===== src/rtl/axis_sync_fifo.sv =====
// Single-clock AXI-Stream FIFO, first-word-fall-through with a registered output beat.
// Optional packet mode releases beats only once a complete packet (or a full FIFO) is held.
module axis_sync_fifo #(
  parameter int unsigned DATA_WIDTH      = 32,
  parameter int unsigned DEPTH           = 16,
  parameter int unsigned ADDR_WIDTH      = $clog2(DEPTH),
  parameter int unsigned PACKET_MODE     = 0,
  parameter int unsigned ALMOST_FULL_TH  = DEPTH - 2,
  parameter int unsigned ALMOST_EMPTY_TH = 2
) (
  input  logic                  clk,
  input  logic                  rst,
  input  logic [DATA_WIDTH-1:0] s_axis_tdata,
  input  logic                  s_axis_tlast,
  input  logic                  s_axis_tvalid,
  output logic                  s_axis_tready,
  output logic [DATA_WIDTH-1:0] m_axis_tdata,
  output logic                  m_axis_tlast,
  output logic                  m_axis_tvalid,
  input  logic                  m_axis_tready,
  output logic [ADDR_WIDTH:0]   level,
  output logic                  almost_full,
  output logic                  almost_empty,
  output logic [ADDR_WIDTH:0]   pkt_count
);

  localparam int unsigned PW = ADDR_WIDTH + 1;
  localparam logic [ADDR_WIDTH:0] AF_TH = PW'(ALMOST_FULL_TH);
  localparam logic [ADDR_WIDTH:0] AE_TH = PW'(ALMOST_EMPTY_TH);

  logic [DATA_WIDTH:0]   mem [DEPTH];
  logic [ADDR_WIDTH:0]   wr_ptr;
  logic [ADDR_WIDTH:0]   rd_ptr;
  logic [ADDR_WIDTH:0]   wr_ptr_nx;
  logic [ADDR_WIDTH:0]   rd_ptr_nx;
  logic [ADDR_WIDTH:0]   level_nx;
  logic [ADDR_WIDTH:0]   pkt_nx;
  logic                  push_c;
  logic                  pop_c;
  logic                  full_nx;
  logic                  valid_nx;
  logic                  load_c;
  logic [DATA_WIDTH:0]   head_nx;

  // Next-state of pointers, occupancy, packet count and the output beat
  always_comb begin
    push_c    = s_axis_tvalid && s_axis_tready;
    pop_c     = m_axis_tvalid && m_axis_tready;
    wr_ptr_nx = wr_ptr + PW'(push_c);
    rd_ptr_nx = rd_ptr + PW'(pop_c);
    level_nx  = wr_ptr_nx - rd_ptr_nx;
    full_nx   = (wr_ptr_nx[ADDR_WIDTH] != rd_ptr_nx[ADDR_WIDTH]) &&
                (wr_ptr_nx[ADDR_WIDTH-1:0] == rd_ptr_nx[ADDR_WIDTH-1:0]);

    pkt_nx = pkt_count;
    if (push_c && s_axis_tlast && !(pop_c && m_axis_tlast)) begin
      pkt_nx = pkt_count + PW'(1);
    end else if (pop_c && m_axis_tlast && !(push_c && s_axis_tlast)) begin
      pkt_nx = pkt_count - PW'(1);
    end

    // Packet mode: a presented beat stays valid until taken, full FIFO escapes deadlock
    if (PACKET_MODE != 0) begin
      valid_nx = ((level_nx != '0) && ((pkt_nx != '0) || full_nx)) ||
                 (m_axis_tvalid && !pop_c);
    end else begin
      valid_nx = (level_nx != '0);
    end

    // Output register mirrors the head entry; bypass when the head is being written now
    load_c  = (level_nx != '0) && (pop_c || (level == '0));
    head_nx = (rd_ptr_nx == wr_ptr) ? {s_axis_tlast, s_axis_tdata}
                                    : mem[rd_ptr_nx[ADDR_WIDTH-1:0]];
  end

  always_ff @(posedge clk) begin
    if (push_c) begin
      mem[wr_ptr[ADDR_WIDTH-1:0]] <= {s_axis_tlast, s_axis_tdata};
    end
  end

  always_ff @(posedge clk) begin
    if (rst) begin
      wr_ptr        <= '0;
      rd_ptr        <= '0;
      level         <= '0;
      pkt_count     <= '0;
      m_axis_tvalid <= 1'b0;
      m_axis_tdata  <= '0;
      m_axis_tlast  <= 1'b0;
      almost_full   <= 1'b0;
      almost_empty  <= 1'b1;
      s_axis_tready <= 1'b0;
    end else begin
      wr_ptr        <= wr_ptr_nx;
      rd_ptr        <= rd_ptr_nx;
      level         <= level_nx;
      pkt_count     <= pkt_nx;
      m_axis_tvalid <= valid_nx;
      almost_full   <= (level_nx >= AF_TH);
      almost_empty  <= (level_nx <= AE_TH);
      s_axis_tready <= !full_nx;
      if (load_c) begin
        {m_axis_tlast, m_axis_tdata} <= head_nx;
      end
    end
  end

endmodule


===== config.mk =====
export PLATFORM = ihp-sg13g2
export DESIGN_NAME = axis_sync_fifo
export DESIGN_NICKNAME = d
export VERILOG_FILES = /design/src/rtl/axis_sync_fifo.sv
export SDC_FILE = /design/constraint.sdc
export NUM_CORES = 1
export LEC_CHECK = 0
export BUFFER_PORTS_ARGS = -buffer_cell sg13g2_buf_2
export CORE_AREA = 18 18 356 359
export CTS_CLUSTER_SIZE = 8
export DETAILED_ROUTE_END_ITERATION = 8
export DIE_AREA = 0 0 374 377
export HOLD_SLACK_MARGIN = 0.08
export PLACE_DENSITY = 0.73
export SLEW_MARGIN = 25
export SYNTH_ARGS = -nofsm -noshare
export SYNTH_HDL_FRONTEND = slang
export SYNTH_SLANG_ARGS = --single-unit
export TNS_END_PERCENT = 5

===== constraint.sdc =====
create_clock -name clk -period 1.9 [get_ports clk]
set_input_delay 0.19 -clock clk [delete_from_list [all_inputs] [get_ports clk]]
set_output_delay 0.19 -clock clk [all_outputs]
set_load 0.01 [all_outputs]

## Word level (Yosys, flattened, before mapping)

Memories as Yosys holds them, arrays and structs flattened.
Index checks and enable logic that the tools add are counted.

- Register bits: 57
- Latch bits: 0
- Memory bits (writable): 528
- ROM bits: 0
- Input bits: 37
- Memories kept: 1

Memory list:

| name | words | width | rd ports | clocked after Yosys merged registers in | wr ports | line | RTL |
|---|---|---|---|---|---|---|---|
| mem | 16 | 33 | 1 | 0 | 1 | 31 | `logic [DATA_WIDTH:0] mem [DEPTH];` |

- $add $sub $neg: 5
- Multipliers: 0
- Divide/modulo/power cells: 0
- Magnitude comparators: 2
- Equal/unequal tests: 3
- Shift-type cells: 0
- Mux-type cells: 5
- Bitwise logic cells: 0
- Reduce and logical (&&, ||, !) cells: 15

Operators with widths:

| cell | count |
|---|---|
| 33-bit two-way mux | 1 |
| 5-bit by 1-bit adder with 5-bit output | 2 |
| 5-bit two-way mux | 2 |
| 1-bit logical AND | 8 |
| 5-bit by 1-bit adder with 5-bit output (second input constant) | 1 |
| 5-bit == test | 1 |
| 5-bit by 4-bit >= comparator with 1-bit output (second input constant) | 1 |
| 5-bit by 2-bit less-or-equal comparator with 1-bit output (second input constant) | 1 |
| 5-bit zero test | 1 |
| 5-bit nonzero test | 1 |
| 5-bit by 1-bit subtractor with 5-bit output (second input constant) | 1 |
| 5-bit subtractor | 1 |
| 4-bit == test | 1 |
| 1-bit zero test | 3 |
| 1-bit two-way mux | 2 |
| 2-bit nonzero test | 1 |
| 1-bit logical OR | 1 |
| 1-bit != test | 1 |

## Longest topological paths before layout

Gate-level depths: netlist (run 1).

- Word-level depth: 6
- Depth in mapped cells: 14
- Depth with buffers taken out: 8

## Least setup slack after synthesis (run 1)

No wires, ideal clock.

- Kind: register to register
- Start point: reg rd_ptr[0]
- End point: reg m_axis_tdata[16]
- Setup time: 0.122 ns
- Arrival: 1.761 ns
- Setup slack: 0.017 ns
- Cell stages (with the launch flop): 13
- Buffers on the path: 4
- Clock period less this slack: 1.883 ns
- Cell sequence: dfrbpq_1 > buf_16 > and4_1 > buf_8 > nand3_1 > xor2_1 > xnor2_1 > mux2_1 > mux2_2 > o21ai_1 > buf_8 > buf_16 > mux2_1

- Word-level cells in the longest chain between the ends: 4

Ends and longest elaborated chain:

| what | line | RTL |
|---|---|---|
| start, declared | 33 | `logic [ADDR_WIDTH:0] rd_ptr;` |
| start signal, assigned | 96 | `rd_ptr <= rd_ptr_nx;` |
| 5-bit by 1-bit adder with 5-bit output * | 50 | `rd_ptr_nx = rd_ptr + PW'(pop_c);` |
| 5-bit subtractor | 51 | `level_nx = wr_ptr_nx - rd_ptr_nx;` |
| 5-bit nonzero test | 71 | `load_c = (level_nx != '0) && (pop_c \|\| (level == '0));` |
| 1-bit logical AND | 71 |  |
| end signal, assigned | 104 | `{m_axis_tlast, m_axis_tdata} <= head_nx;` |
| end, declared | 17 | `output logic [DATA_WIDTH-1:0] m_axis_tdata,` |

Mark *: on every way between the ends. The rest lies on a longest branch, timed or not.
A chain may end at the register's enable or synchronous reset.

## Worst setup path after layout (run 1)

- Start point: reg wr_ptr[0]
- End point: reg m_axis_tdata[8]

- Word-level cells in the longest chain between the ends: 4

Ends and longest elaborated chain:

| what | line | RTL |
|---|---|---|
| start, declared | 32 | `logic [ADDR_WIDTH:0] wr_ptr;` |
| start signal, assigned | 95 | `wr_ptr <= wr_ptr_nx;` |
| 5-bit by 1-bit adder with 5-bit output | 49 | `wr_ptr_nx = wr_ptr + PW'(push_c);` |
| 5-bit subtractor | 51 |  |
| 5-bit nonzero test | 71 |  |
| 1-bit logical AND | 71 |  |

Parallel ways exist; a longest one is shown, timed or not.

==> results_tabular.tex, run 1 <==
\begin{tabular}{lr}
\hline
Metric & Value \\
\hline
\multicolumn{2}{l}{\textbf{Status}} \\
Run status & finished, violations left \\
Violated checks & fanout limit \\
\multicolumn{2}{l}{\textbf{Final layout}} \\
Area occupied by multi-input gates & 0.0249 mm² \\
Cell area after layout & 0.0688 mm² \\
Register Area & 0.0287 mm² \\
Number of fill cells in the layout & 5614 \\
Net count of the finished layout & 4031 \\
Area growth from synthesis to layout & 21.8\% \\
Ratio of cells with drive above 1 in the final layout & 10.0\% \\
Antenna Cells & 0 \\
\multicolumn{2}{l}{\textbf{GRT}} \\
Maximum number of pins on one net before global-route repair & 17 \\
All-Layer GR Usage & 11.1\% \\
Most Crowded Layer GR & Metal2 \\
Number of antenna violations at the first check in global routing & 0 \\
Global-route wire length before repair & 183000 µm \\
Number of global-route vias before repair & 24721 \\
Routing usage on Metal4 & 0.682\% \\
Metal2 routing resource usage after global routing & 27.4\% \\
Metal3 Resource Use GR & 17.2\% \\
Grt total ovfl & 0 \\
\multicolumn{2}{l}{\textbf{Timing}} \\
Worst Slack Setup Final & 11.3 ps \\
Setup repair after global routing missed its margin & true \\
Final period utilization & 99.4\% \\
Fin Clk Skew & 15.5 ps \\
Max-slew headroom & 86.3\% \\
Peak clock frequency supported by timing & 529 MHz \\
Setup Total Neg Slack & 0 ps \\
Post-route worst hold slack & 177 ps \\
Finish-stage setup viols & 0 \\
Clock period minus worst slack & 1890 ps \\
Max-fanout violation count & 1 \\
Max-slew violations & 0 \\
Number of hold violations in the final report & 0 \\
Tightest Pin Transition & 344 ps \\
\multicolumn{2}{l}{\textbf{Clock network}} \\
Clock tree from TritonCTS & built \\
Clock-pin slew on the worst setup and hold paths & 20 ps \\
Clock network latency to the later pin of the worst-skew pair & 350 ps \\
Clk sink count & 585 \\
H-tree level count & 4 \\
Library cell used as clock root buffer & sg13g2\_buf\_16 \\
CTS Buffer Depth & 3 \\
Number of buffers created by CTS & 91 \\
\multicolumn{2}{l}{\textbf{Worst setup path}} \\
CP cell instances & buf\_8 -> nand4\_1 -> buf\_2 -> nor2\_2 -> xnor2\_1 -> buf\_1 -> xnor2\_1 -> mux2\_1 -> mux2\_2 -> o21ai\_1 -> buf\_8 -> buf\_8 -> mux2\_1 \\
Number of cells on the worst reg-to-reg path & 13 \\
Reg-to-reg slack, setup & 10 ps \\
Critical path data required time & 2130 ps \\
Category of the worst setup path launch point & register \\
Slowest library cell on the worst path & sg13g2\_mux2\_1 \\
Kind of end point of the critical path & register \\
Crit path DAT & 2120 ps \\
Type of the setup path with the least slack & reg -> reg \\
Cell occurring most often along the worst timing path & sg13g2\_buf\_8 \\
Endpoint of the worst register-to-register path & m\_axis\_tdata[8]\$\_SDFFE\_PP0P\_ \\
Critical R2R Launch & wr\_ptr[0]\$\_SDFF\_PP0\_ \\
Largest fanout on the critical path & 8 \\
Delay of the slowest cell on the worst path & 200 ps \\
\multicolumn{2}{l}{\textbf{Pwr}} \\
Sw power & 6970 µW \\
Proportion of total power due to net switching & 19.9\% \\
Final Power & 35000 µW \\
Share of power burned in registers & 52.5\% \\
Clock power frac & 32.2\% \\
Pwr dens & 509 mW/mm² \\
IR Drop Worst-Case VDD & 14.1 mV \\
Internal power & 28100 µW \\
Leak pwr & 3.25 µW \\
Comb power frac & 15.3\% \\
\multicolumn{2}{l}{\textbf{Place}} \\
Total of buffers placed on input and output ports & 83 \\
Final estimated routing congestion in global placement & 0.506 \\
HPWL after DPL & 91400 µm \\
Area after detailed placement & 0.0634 mm² \\
DP Worst Slack & -298 ps \\
\multicolumn{2}{l}{\textbf{Yosys}} \\
Warnings from Yosys & 1 \\
Post-synthesis sequential element count & 585 \\
Area leader, netlist & sg13g2\_dfrbpq\_1 \\
Primary FF master, synth & sg13g2\_dfrbpq\_1 \\
Top cell type's share of synthesized area & 50.7\% \\
Top post-synthesis cells by count & sg13g2\_mux2\_1, sg13g2\_dfrbpq\_1, sg13g2\_buf\_1 \\
Mapped Area & 0.0565 mm² \\
Synthesized area divided by synthesized cell count & 18.9 µm² \\
Post-synthesis sequential area ratio & 50.7\% \\
Cell types occupying the most area after synthesis & sg13g2\_dfrbpq\_1, sg13g2\_mux2\_1, sg13g2\_a21oi\_1, sg13g2\_buf\_1, sg13g2\_nor2b\_1 \\
Post-synthesis cell count & 2990 \\
Most numerous cell in the Yosys netlist & sg13g2\_mux2\_1 \\
Distinct cell type count of the synthesized netlist & 32 \\
\multicolumn{2}{l}{\textbf{Drt}} \\
Vias after detailed routing & 24482 \\
Number of remaining DRC errors & 0 \\
Number of antenna-violating nets in the routed design & 0 \\
Initial DRT Pass Iterations & 5 \\
Detailed router's first-iteration violation count & 1375 \\
Final wirelength & 122000 µm \\
Routed wire per std cell & 30.4 µm \\
Routed via count divided by cell count & 6.12 \\
\multicolumn{2}{l}{\textbf{Flow run}} \\
Max-Cap Viols & 0 \\
\multicolumn{2}{l}{\textbf{Worst hold path}} \\
Type of the tightest min-delay check & in -> reg \\
Hold path startpoint & rst \\
End of the worst hold path & rd\_ptr[1]\$\_SDFF\_PP0\_ \\
Hold Crit Depth & 2 \\
\multicolumn{2}{l}{\textbf{Floorplan}} \\
Height of the die & 377 µm \\
Effective utilization at floorplan & 49.8\% \\
Core Region & 0.114 mm² \\
Standard-cell row count & 89 \\
Die width & 374 µm \\
Boundary Pins & 84 \\
Taps Inserted & 0 \\
Overall die area & 0.141 mm² \\
\hline
\end{tabular}
## worst max-delay path: cells and delay by family, from the launching register on
family          cells  cell delay (ps)
flops               1              190
xor+xnor            2              250
simple gates        2              140
mux                 3              490
buf+inv             5              560
compound gates      1              130
## cell type report
type                            instances  area share (%)
Sequential cell                       585            41.7
Tie cell                              585            6.17
Timing Repair Buffer                  667            9.47
Multi-Input combinational cell       2061            36.2
Clock buffer                           98            6.46
Clock inverter                          1         0.00791
Inverter                                3          0.0237
## per-layer routing
metal	vias up	routed length (µm)
Metal5	-	6
Metal4	2	5680
Metal3	720	51900
Metal2	11237	64100
Metal1	12523	-
## power by group through the flow
stage | sequential, µW | clock, µW | combinational, µW
after floorplan | 18400 | 0 | 3460
final | 18400 | 11300 | 5360
after global routing | 18500 | 11800 | 5820
after global placement | 18500 | 0 | 5110
after detailed placement | 18500 | 0 | 5170
after CTS | 18400 | 11300 | 5260
## placed cells by master (no fill, tap or decap), types with 108 or more instances in the layout
master / n
sg13g2_buf_1: 346
sg13g2_mux2_1: 598
sg13g2_a21oi_1: 272
sg13g2_nand3_1: 108
sg13g2_dfrbpq_1: 581
sg13g2_tiehi: 585
sg13g2_buf_2: 212
sg13g2_nor2b_1: 167
sg13g2_nand2_1: 143
sg13g2_nor2_1: 171
sg13g2_o21ai_1: 143
## worst max path at each step
stage	depth (start not counted)	endpoint	slack, ps	start
floorplan	12	m_axis_tdata[16]$_SDFFE_PP0P_	20	rd_ptr[0]$_SDFF_PP0_
global placement	11	m_axis_tdata[25]$_SDFFE_PP0P_	-110	m_axis_tready
finish	13	m_axis_tdata[8]$_SDFFE_PP0P_	10	wr_ptr[0]$_SDFF_PP0_
global route	13	m_axis_tdata[22]$_SDFFE_PP0P_	-130	wr_ptr[0]$_SDFF_PP0_
detailed placement	13	m_axis_tdata[0]$_SDFFE_PP0P_	-300	m_axis_tvalid$_SDFF_PP0_
CTS	11	m_axis_tdata[21]$_SDFFE_PP0P_	-10	m_axis_tvalid$_SDFF_PP0_
## flip-flops by register name, summed over array words and instances, names as in the netlist
register	count
mem	528
rd_ptr	5
m_axis_tvalid	1
almost_empty	1
m_axis_tdata	32
wr_ptr	5
pkt_count	5
level	5
s_axis_tready	1
m_axis_tlast	1
almost_full	1
## timing repair
| action | CTS | global route |
|---|---|---|
| setup buffers | 20 | 11 |
| hold endpoints to repair | 75 | 3 |
| gates cloned | 0 | 0 |
| gates resized for setup | 23 | 42 |
| pin swaps | 4 | 9 |
| endpoints found under the setup margin | 36 | 64 |
| hold buffers | 29 | 2 |
## stage by stage
stage / std cells / util, %
floorplan: 3574 / -
global placement: 3839 / 55.9
detailed placement: 3840 / 55.9
CTS: 3988 / 60.4
global route: 4000 / 60.6
finish: 4000 / 60.6
## logic make-up (layout without fill, tap and decap cells)
kind of cell / Yosys count / count (layout) / synth area share [%]
other: 1 / 585 / 0.0128
flip-flops: 585 / 585 / 50.7
buffers and inverters: 343 / 769 / 5.21
AND/OR/NAND/NOR: 818 / 818 / 12.9
multiplexers: 599 / 599 / 19.2
AO/OA/AOI/OAI: 615 / 615 / 11.2
XOR/XNOR: 29 / 29 / 0.745
(Power assumes the default switching activity.)
==> run 2: changes to the inputs <==
CTS_BUF_LIST = sg13g2_buf_4   (was default)
==> results_tabular.tex, run 2 (same netlist as run 1, synthesis figures left out) <==
\begin{tabular}{lr}
\hline
Metric & Value \\
\hline
\multicolumn{2}{l}{\textbf{Status}} \\
Run status & finished, violations left \\
Violated checks & fanout limit, setup timing \\
\multicolumn{2}{l}{\textbf{Clock network}} \\
Clk sink count & 585 (unchanged) \\
H-tree level count & 4 (unchanged) \\
Clock network latency to the later pin of the worst-skew pair & 550 ps (+200 ps) \\
Library cell used as clock root buffer & sg13g2\_buf\_4 \\
CTS Buffer Depth & 3 (unchanged) \\
Number of buffers created by CTS & 121 (+33\%) \\
Clock tree from TritonCTS & built \\
Clock-pin slew on the worst setup and hold paths & 50 ps (+30 ps) \\
\multicolumn{2}{l}{\textbf{Worst setup path}} \\
Largest fanout on the critical path & 8 (unchanged) \\
Cell occurring most often along the worst timing path & sg13g2\_buf\_8 \\
Delay of the slowest cell on the worst path & 200 ps (about the same) \\
Crit path DAT & 2380 ps (+260 ps) \\
Kind of end point of the critical path & register \\
Buffer and inverter count on the worst path & 6 (+1) \\
Worst path top cell family by delay & buffers and inverters \\
Type of the setup path with the least slack & reg -> reg \\
Critical path data required time & 2320 ps (+190 ps) \\
CP cell instances & buf\_8 -> nand4\_1 -> buf\_2 -> buf\_8 -> buf\_8 -> o21ai\_1 -> nor2b\_2 -> nand2\_1 -> mux2\_1 -> mux2\_2 -> o21ai\_1 -> buf\_8 -> buf\_1 -> mux2\_1 \\
Category of the worst setup path launch point & register \\
Slowest library cell on the worst path & sg13g2\_dfrbpq\_2 \\
\multicolumn{2}{l}{\textbf{Floorplan}} \\
Taps Inserted & 0 (unchanged) \\
Die width & 374 µm (unchanged) \\
Effective utilization at floorplan & 49.8\% (unchanged) \\
Overall die area & 0.141 mm² (unchanged) \\
Standard-cell row count & 89 (unchanged) \\
Core Region & 0.114 mm² (unchanged) \\
Height of the die & 377 µm (unchanged) \\
Boundary Pins & 84 (unchanged) \\
\multicolumn{2}{l}{\textbf{Place}} \\
HPWL after DPL & 91400 µm (unchanged) \\
Area after detailed placement & 0.0634 mm² (unchanged) \\
DP Worst Slack & -298 ps (unchanged) \\
Final estimated routing congestion in global placement & 0.506 (unchanged) \\
Total of buffers placed on input and output ports & 83 (unchanged) \\
\multicolumn{2}{l}{\textbf{Timing}} \\
Clock period minus worst slack & 1960 ps (+74.6 ps) \\
Max-slew headroom & 85.5\% (-0.78 points) \\
Fin Clk Skew & 22.4 ps (+6.87 ps) \\
Setup repair after global routing missed its margin & true \\
Max-slew violations & 0 (unchanged) \\
Max-fanout violation count & 1 (unchanged) \\
Peak clock frequency supported by timing & 509 MHz (-3.8\%) \\
Final period utilization & 103\% (+3.9 points) \\
Worst Slack Setup Final & -63.3 ps (-74.6 ps) \\
Finish-stage setup viols & 32 (+32) \\
Tightest Pin Transition & 363 ps (+19.6 ps) \\
Number of hold violations in the final report & 0 (unchanged) \\
Post-route worst hold slack & 219 ps (+42.0 ps) \\
\multicolumn{2}{l}{\textbf{Pwr}} \\
Leak pwr & 3.28 µW (+0.87\%) \\
Internal power & 23100 µW (-18\%) \\
Comb power frac & 18.2\% (+2.9 points) \\
IR Drop Worst-Case VDD & 7.89 mV (-44\%) \\
Clock power frac & 19.6\% (-13 points) \\
Sw power & 6330 µW (-9.2\%) \\
Proportion of total power due to net switching & 21.5\% (+1.6 points) \\
Share of power burned in registers & 62.2\% (+9.7 points) \\
Pwr dens & 441 mW/mm² (-13\%) \\
\multicolumn{2}{l}{\textbf{Drt}} \\
Initial DRT Pass Iterations & 5 (unchanged) \\
Number of remaining DRC errors & 0 (unchanged) \\
Metal4 wire length & 5430 µm (-4.3\%) \\
Vias after detailed routing & 24676 (+0.79\%) \\
Final wirelength & 121000 µm (-0.83\%) \\
Metal3 WL post-DR & 51900 µm (about the same) \\
Routed via count divided by cell count & 6.03 (-1.5\%) \\
Detailed router's first-iteration violation count & 1365 (-0.73\%) \\
Routed wire per std cell & 29.5 µm (-3.1\%) \\
Detailed-routing wirelength on Metal2 & 63200 µm (-1.4\%) \\
Number of antenna-violating nets in the routed design & 0 (unchanged) \\
\multicolumn{2}{l}{\textbf{GRT}} \\
Maximum number of pins on one net before global-route repair & 17 (unchanged) \\
Number of antenna violations at the first check in global routing & 1 (+1) \\
All-Layer GR Usage & 11.0\% (-0.095 points) \\
Number of global-route vias before repair & 24973 (+1.0\%) \\
Grt total ovfl & 0 (unchanged) \\
Global-route wire length before repair & 182000 µm (-0.42\%) \\
\multicolumn{2}{l}{\textbf{Final layout}} \\
Number of flip-flops in the largest register & 528 (unchanged) \\
Commonest cells after routing, fill and taps aside & sg13g2\_mux2\_1, sg13g2\_tiehi, sg13g2\_dfrbpq\_1, sg13g2\_buf\_1, sg13g2\_a21oi\_1 \\
Area growth from synthesis to layout & 18.0\% \\
Ratio of cells with drive above 1 in the final layout & 10.5\% (+0.45 points) \\
Most common cell after layout, fill and taps aside & sg13g2\_mux2\_1 \\
Cell area after layout & 0.0667 mm² (-3.1\%) \\
Net count of the finished layout & 4063 (+0.79\%) \\
Antenna Cells & 0 (unchanged) \\
\multicolumn{2}{l}{\textbf{Worst hold path}} \\
Type of the tightest min-delay check & in -> reg \\
\multicolumn{2}{l}{\textbf{Flow run}} \\
Max-Cap Viols & 0 (unchanged) \\
\hline
\end{tabular}
run 2: per-layer routing:
layer | vias up | track usage (%) | share of wire, %
Metal4 | 10 | 0.403 | 4.5
Metal1 | 12644 | - | -
Metal5 | - | 0 | 0.060
Metal3 | 708 | 17.3 | 43
Metal2 | 11314 | 27.1 | 52
run 2: through the flow:
step	total power (µW)	utilization [%]	setup TNS [ps]	cells
floorplan	21800	-	0	3574
global placement	23600	55.9	-1250	3839
detailed placement	23700	55.9	-5420	3840
CTS	29400	58.7	0	4092
global route	30500	58.7	-7860	4095
finish	29400	58.7	-949	4095
run 2: final timing paths:
| check | startpoint | endpoint | slack (ps) | cells after the start |
|---|---|---|---|---|
| hold reg to reg | mem[15][6]$_DFFE_PP_ | mem[15][6]$_DFFE_PP_ | 320 | 1 |
| setup reg to reg | wr_ptr[0]$_SDFF_PP0_ | m_axis_tlast$_SDFFE_PP0P_ | -60 | 14 |
| setup / recovery | wr_ptr[0]$_SDFF_PP0_ | m_axis_tlast$_SDFFE_PP0P_ | -60 | 14 |
| hold / removal | s_axis_tdata[4] | mem[15][4]$_DFFE_PP_ | 220 | 3 |
run 2: cell type report:
class | count | area (µm²)
Sequential cell | 585 | 28700
Multi-Input combinational cell | 2061 | 24900
Tie cell | 585 | 4250
Timing Repair Buffer | 669 | 6540
Fill cell | 5896 | 46900
Clock buffer | 129 | 1870
Clock inverter | 63 | 406
Inverter | 3 | 16.3
run 2: timing repair:
| action | CTS | global route |
|---|---|---|
| gates cloned | 0 | 0 |
| setup endpoints to repair | 33 | 65 |
| setup buffers | 24 | 4 |
| pin swaps | 4 | 6 |
| resized for setup | 25 | 13 |
| endpoints found under the hold margin | 393 | 0 |
| hold buffers | 36 | 0 |
run 2: power groups by stage:
stage	Clock (µW)	Combinational (µW)	Sequential, µW
global placement	0	5110	18500
finish	5780	5360	18300
detailed placement	0	5170	18500
floorplan	0	3460	18400
CTS	5800	5310	18300
global route	6300	5800	18400
run 2: worst reg2reg max path, stage delays in order (launching register included):
cell	delay, ps
sg13g2_dfrbpq_2	200
sg13g2_buf_8	70
sg13g2_nand4_1	70
sg13g2_buf_2	110
sg13g2_buf_8	80
sg13g2_buf_8	70
sg13g2_o21ai_1	100
sg13g2_nor2b_2	180
sg13g2_nand2_1	100
sg13g2_mux2_1	130
sg13g2_mux2_2	140
sg13g2_o21ai_1	130
sg13g2_buf_8	160
sg13g2_buf_1	120
sg13g2_mux2_1	170
==> run 3: changes to the inputs <==
CORE_AREA = 18 18 400 403   (was 18 18 356 359)
DIE_AREA = 0 0 418 421   (was 0 0 374 377)
PLACE_DENSITY = 0.59   (was 0.73)
==> results_tabular.tex, run 3 (same netlist as run 1, synthesis figures left out) <==
\begin{tabular}{lr}
\hline
Metric & Value \\
\hline
\multicolumn{2}{l}{\textbf{Drt}} \\
Number of antenna-violating nets in the routed design & 0 (unchanged) \\
Metal4 wire length & 3630 µm (-33\%) \\
Final wirelength & 121000 µm (+0.61\%) \\
Metal3 WL post-DR & 54300 µm (+4.6\%) \\
Vias after detailed routing & 24157 (-2.1\%) \\
Routed wire per std cell & 29.7 µm (+0.71\%) \\
Initial DRT Pass Iterations & 5 (unchanged) \\
Detailed-routing wirelength on Metal2 & 63400 µm (+0.20\%) \\
Number of remaining DRC errors & 0 (unchanged) \\
Detailed router's first-iteration violation count & 1209 (-11\%) \\
Routed via count divided by cell count & 5.90 (-2.0\%) \\
\multicolumn{2}{l}{\textbf{Floorplan}} \\
Effective utilization at floorplan & 38.8\% (-11 points) \\
Taps Inserted & 0 (unchanged) \\
Overall die area & 0.176 mm² (+25\%) \\
Height of the die & 421 µm (+12\%) \\
Boundary Pins & 84 (unchanged) \\
Standard-cell row count & 101 (+13\%) \\
Die width & 418 µm (+12\%) \\
Core Region & 0.146 mm² (+28\%) \\
\multicolumn{2}{l}{\textbf{Clock network}} \\
Clock network latency to the later pin of the worst-skew pair & 570 ps (+20 ps) \\
Library cell used as clock root buffer & sg13g2\_buf\_4 \\
CTS Buffer Depth & 3 (unchanged) \\
Number of buffers created by CTS & 124 (+2.5\%) \\
Clock tree from TritonCTS & built \\
Clk sink count & 585 (unchanged) \\
Clock-pin slew on the worst setup and hold paths & 50 ps (about the same) \\
H-tree level count & 4 (unchanged) \\
\multicolumn{2}{l}{\textbf{Place}} \\
Area after detailed placement & 0.0637 mm² (+0.49\%) \\
HPWL after DPL & 91800 µm (+0.43\%) \\
Final estimated routing congestion in global placement & 0.512 (+1.3\%) \\
DP Worst Slack & -237 ps (+60.5 ps) \\
Total of buffers placed on input and output ports & 83 (unchanged) \\
\multicolumn{2}{l}{\textbf{Timing}} \\
Fin Clk Skew & 31.5 ps (+9.07 ps) \\
Post-route worst hold slack & 211 ps (-8.64 ps) \\
Max-fanout violation count & 1 (unchanged) \\
Clock period minus worst slack & 1860 ps (-107 ps) \\
Tightest Pin Transition & 330 ps (-32.8 ps) \\
Peak clock frequency supported by timing & 539 MHz (+5.7\%) \\
Number of hold violations in the final report & 0 (unchanged) \\
Final period utilization & 97.7\% (-5.6 points) \\
Worst Slack Setup Final & 43.4 ps (+107 ps) \\
Max-slew headroom & 86.8\% (+1.3 points) \\
Max-slew violations & 0 (unchanged) \\
Setup Total Neg Slack & 0 ps (+949 ps) \\
Finish-stage setup viols & 0 (-100\%) \\
Setup repair after global routing missed its margin & true \\
\multicolumn{2}{l}{\textbf{Worst setup path}} \\
Kind of end point of the critical path & register \\
Delay of the slowest cell on the worst path & 190 ps (about the same) \\
Critical path data required time & 2340 ps (+20 ps) \\
Crit path DAT & 2300 ps (-80 ps) \\
Type of the setup path with the least slack & reg -> reg \\
CP cell instances & buf\_4 -> nor2b\_2 -> buf\_4 -> buf\_1 -> a21oi\_1 -> o21ai\_1 -> a21oi\_1 -> nor4\_1 -> or4\_1 -> and3\_1 -> mux2\_1 \\
Category of the worst setup path launch point & register \\
Slowest library cell on the worst path & sg13g2\_dfrbpq\_1 \\
Largest fanout on the critical path & 8 (unchanged) \\
\multicolumn{2}{l}{\textbf{Status}} \\
Violated checks & fanout limit \\
Run status & finished, violations left \\
\multicolumn{2}{l}{\textbf{GRT}} \\
Maximum number of pins on one net before global-route repair & 17 (unchanged) \\
Number of global-route vias before repair & 24526 (-1.8\%) \\
Global-route wire length before repair & 181000 µm (-0.91\%) \\
Number of antenna violations at the first check in global routing & 1 (unchanged) \\
All-Layer GR Usage & 8.78\% (-2.2 points) \\
Grt total ovfl & 0 (unchanged) \\
\multicolumn{2}{l}{\textbf{Final layout}} \\
Area growth from synthesis to layout & 18.5\% \\
Net count of the finished layout & 4065 (+0.049\%) \\
Number of flip-flops in the largest register & 528 (unchanged) \\
Most common cell after layout, fill and taps aside & sg13g2\_mux2\_1 \\
Ratio of cells with drive above 1 in the final layout & 11.3\% (+0.82 points) \\
Antenna Cells & 0 (unchanged) \\
Number of fill cells in the layout & 8517 (+44\%) \\
Cell area after layout & 0.0670 mm² (+0.46\%) \\
Commonest cells after routing, fill and taps aside & sg13g2\_mux2\_1, sg13g2\_tiehi, sg13g2\_dfrbpq\_1, sg13g2\_buf\_1, sg13g2\_a21oi\_1 \\
\multicolumn{2}{l}{\textbf{Pwr}} \\
Final Power & 29500 µW (+0.25\%) \\
IR Drop Worst-Case VDD & 9.75 mV (+24\%) \\
Pwr dens & 440 mW/mm² (-0.21\%) \\
Leak pwr & 5.26 µW (+60\%) \\
\multicolumn{2}{l}{\textbf{Worst hold path}} \\
Type of the tightest min-delay check & in -> reg \\
\multicolumn{2}{l}{\textbf{Flow run}} \\
Max-Cap Viols & 0 (unchanged) \\
\hline
\end{tabular}
[run 3: changes by cell type in the layout (fill, tap and decap cells not counted), sizes merged]
cell	delta
buf	-3
inv	-3
dlygate4sd3	+2
[run 3: through the flow]
step / utilization (%) / instances
finish: 46.0 / 4091
global route: 46.0 / 4091
CTS: 45.7 / 4081
detailed placement: 43.7 / 3854
global placement: 43.7 / 3854
floorplan: - / 3574
[run 3: worst paths after layout]
path / startpoint / endpoint / slack (ps) / cells after the start
worst min register to register: mem[11][31]$_DFFE_PP_ / mem[11][31]$_DFFE_PP_ / 320 / 1
worst max register to register: rd_ptr[1]$_SDFF_PP0_ / m_axis_tdata[11]$_SDFFE_PP0P_ / 40 / 11
worst max-delay path: rd_ptr[1]$_SDFF_PP0_ / m_axis_tdata[11]$_SDFFE_PP0P_ / 40 / 11
worst min-delay path: s_axis_tdata[31] / mem[11][31]$_DFFE_PP_ / 210 / 3
[run 3: cell type report]
class	instances	area, µm²	share of cell area [%]
Sequential cell	585	28700	42.8
Multi-Input combinational cell	2061	25000	37.3
Timing Repair Buffer	668	6830	10.2
Tie cell	585	4250	6.34
Clock buffer	129	1870	2.80
Clock inverter	60	381	0.569
Inverter	3	16.3	0.0244
[run 3: worst max-delay path: cells and delay by family (launching register included)]
| kind | cells | cell delay [ps] |
|---|---|---|
| AO/OA/AOI/OAI | 3 | 370 |
| buffers and inverters | 3 | 480 |
| flip-flops | 1 | 190 |
| multiplexers | 1 | 90 |
| AND/OR/NAND/NOR | 4 | 640 |
[run 3: power breakdown]
group / switching [µW] / internal, µW / total [µW]
combinational: 2710 / 2750 / 5460
sequential: 399 / 17900 / 18300
clock: 3170 / 2610 / 5790
[run 3: layer usage]
metal	up-vias	track usage, %	share of wire (%)
Metal4	10	0.140	3.0
Metal5	-	0	0.068
Metal3	532	14.3	45
Metal2	10968	21.3	52
Metal1	12647	-	-
[run 3: repair_timing]
action,4_1_cts,5_1_grt
hold buffers,37,1
setup endpoints to repair,33,51
setup buffers,1,9
pin swaps,5,17
hold endpoints to repair,412,1
resized for setup,16,53
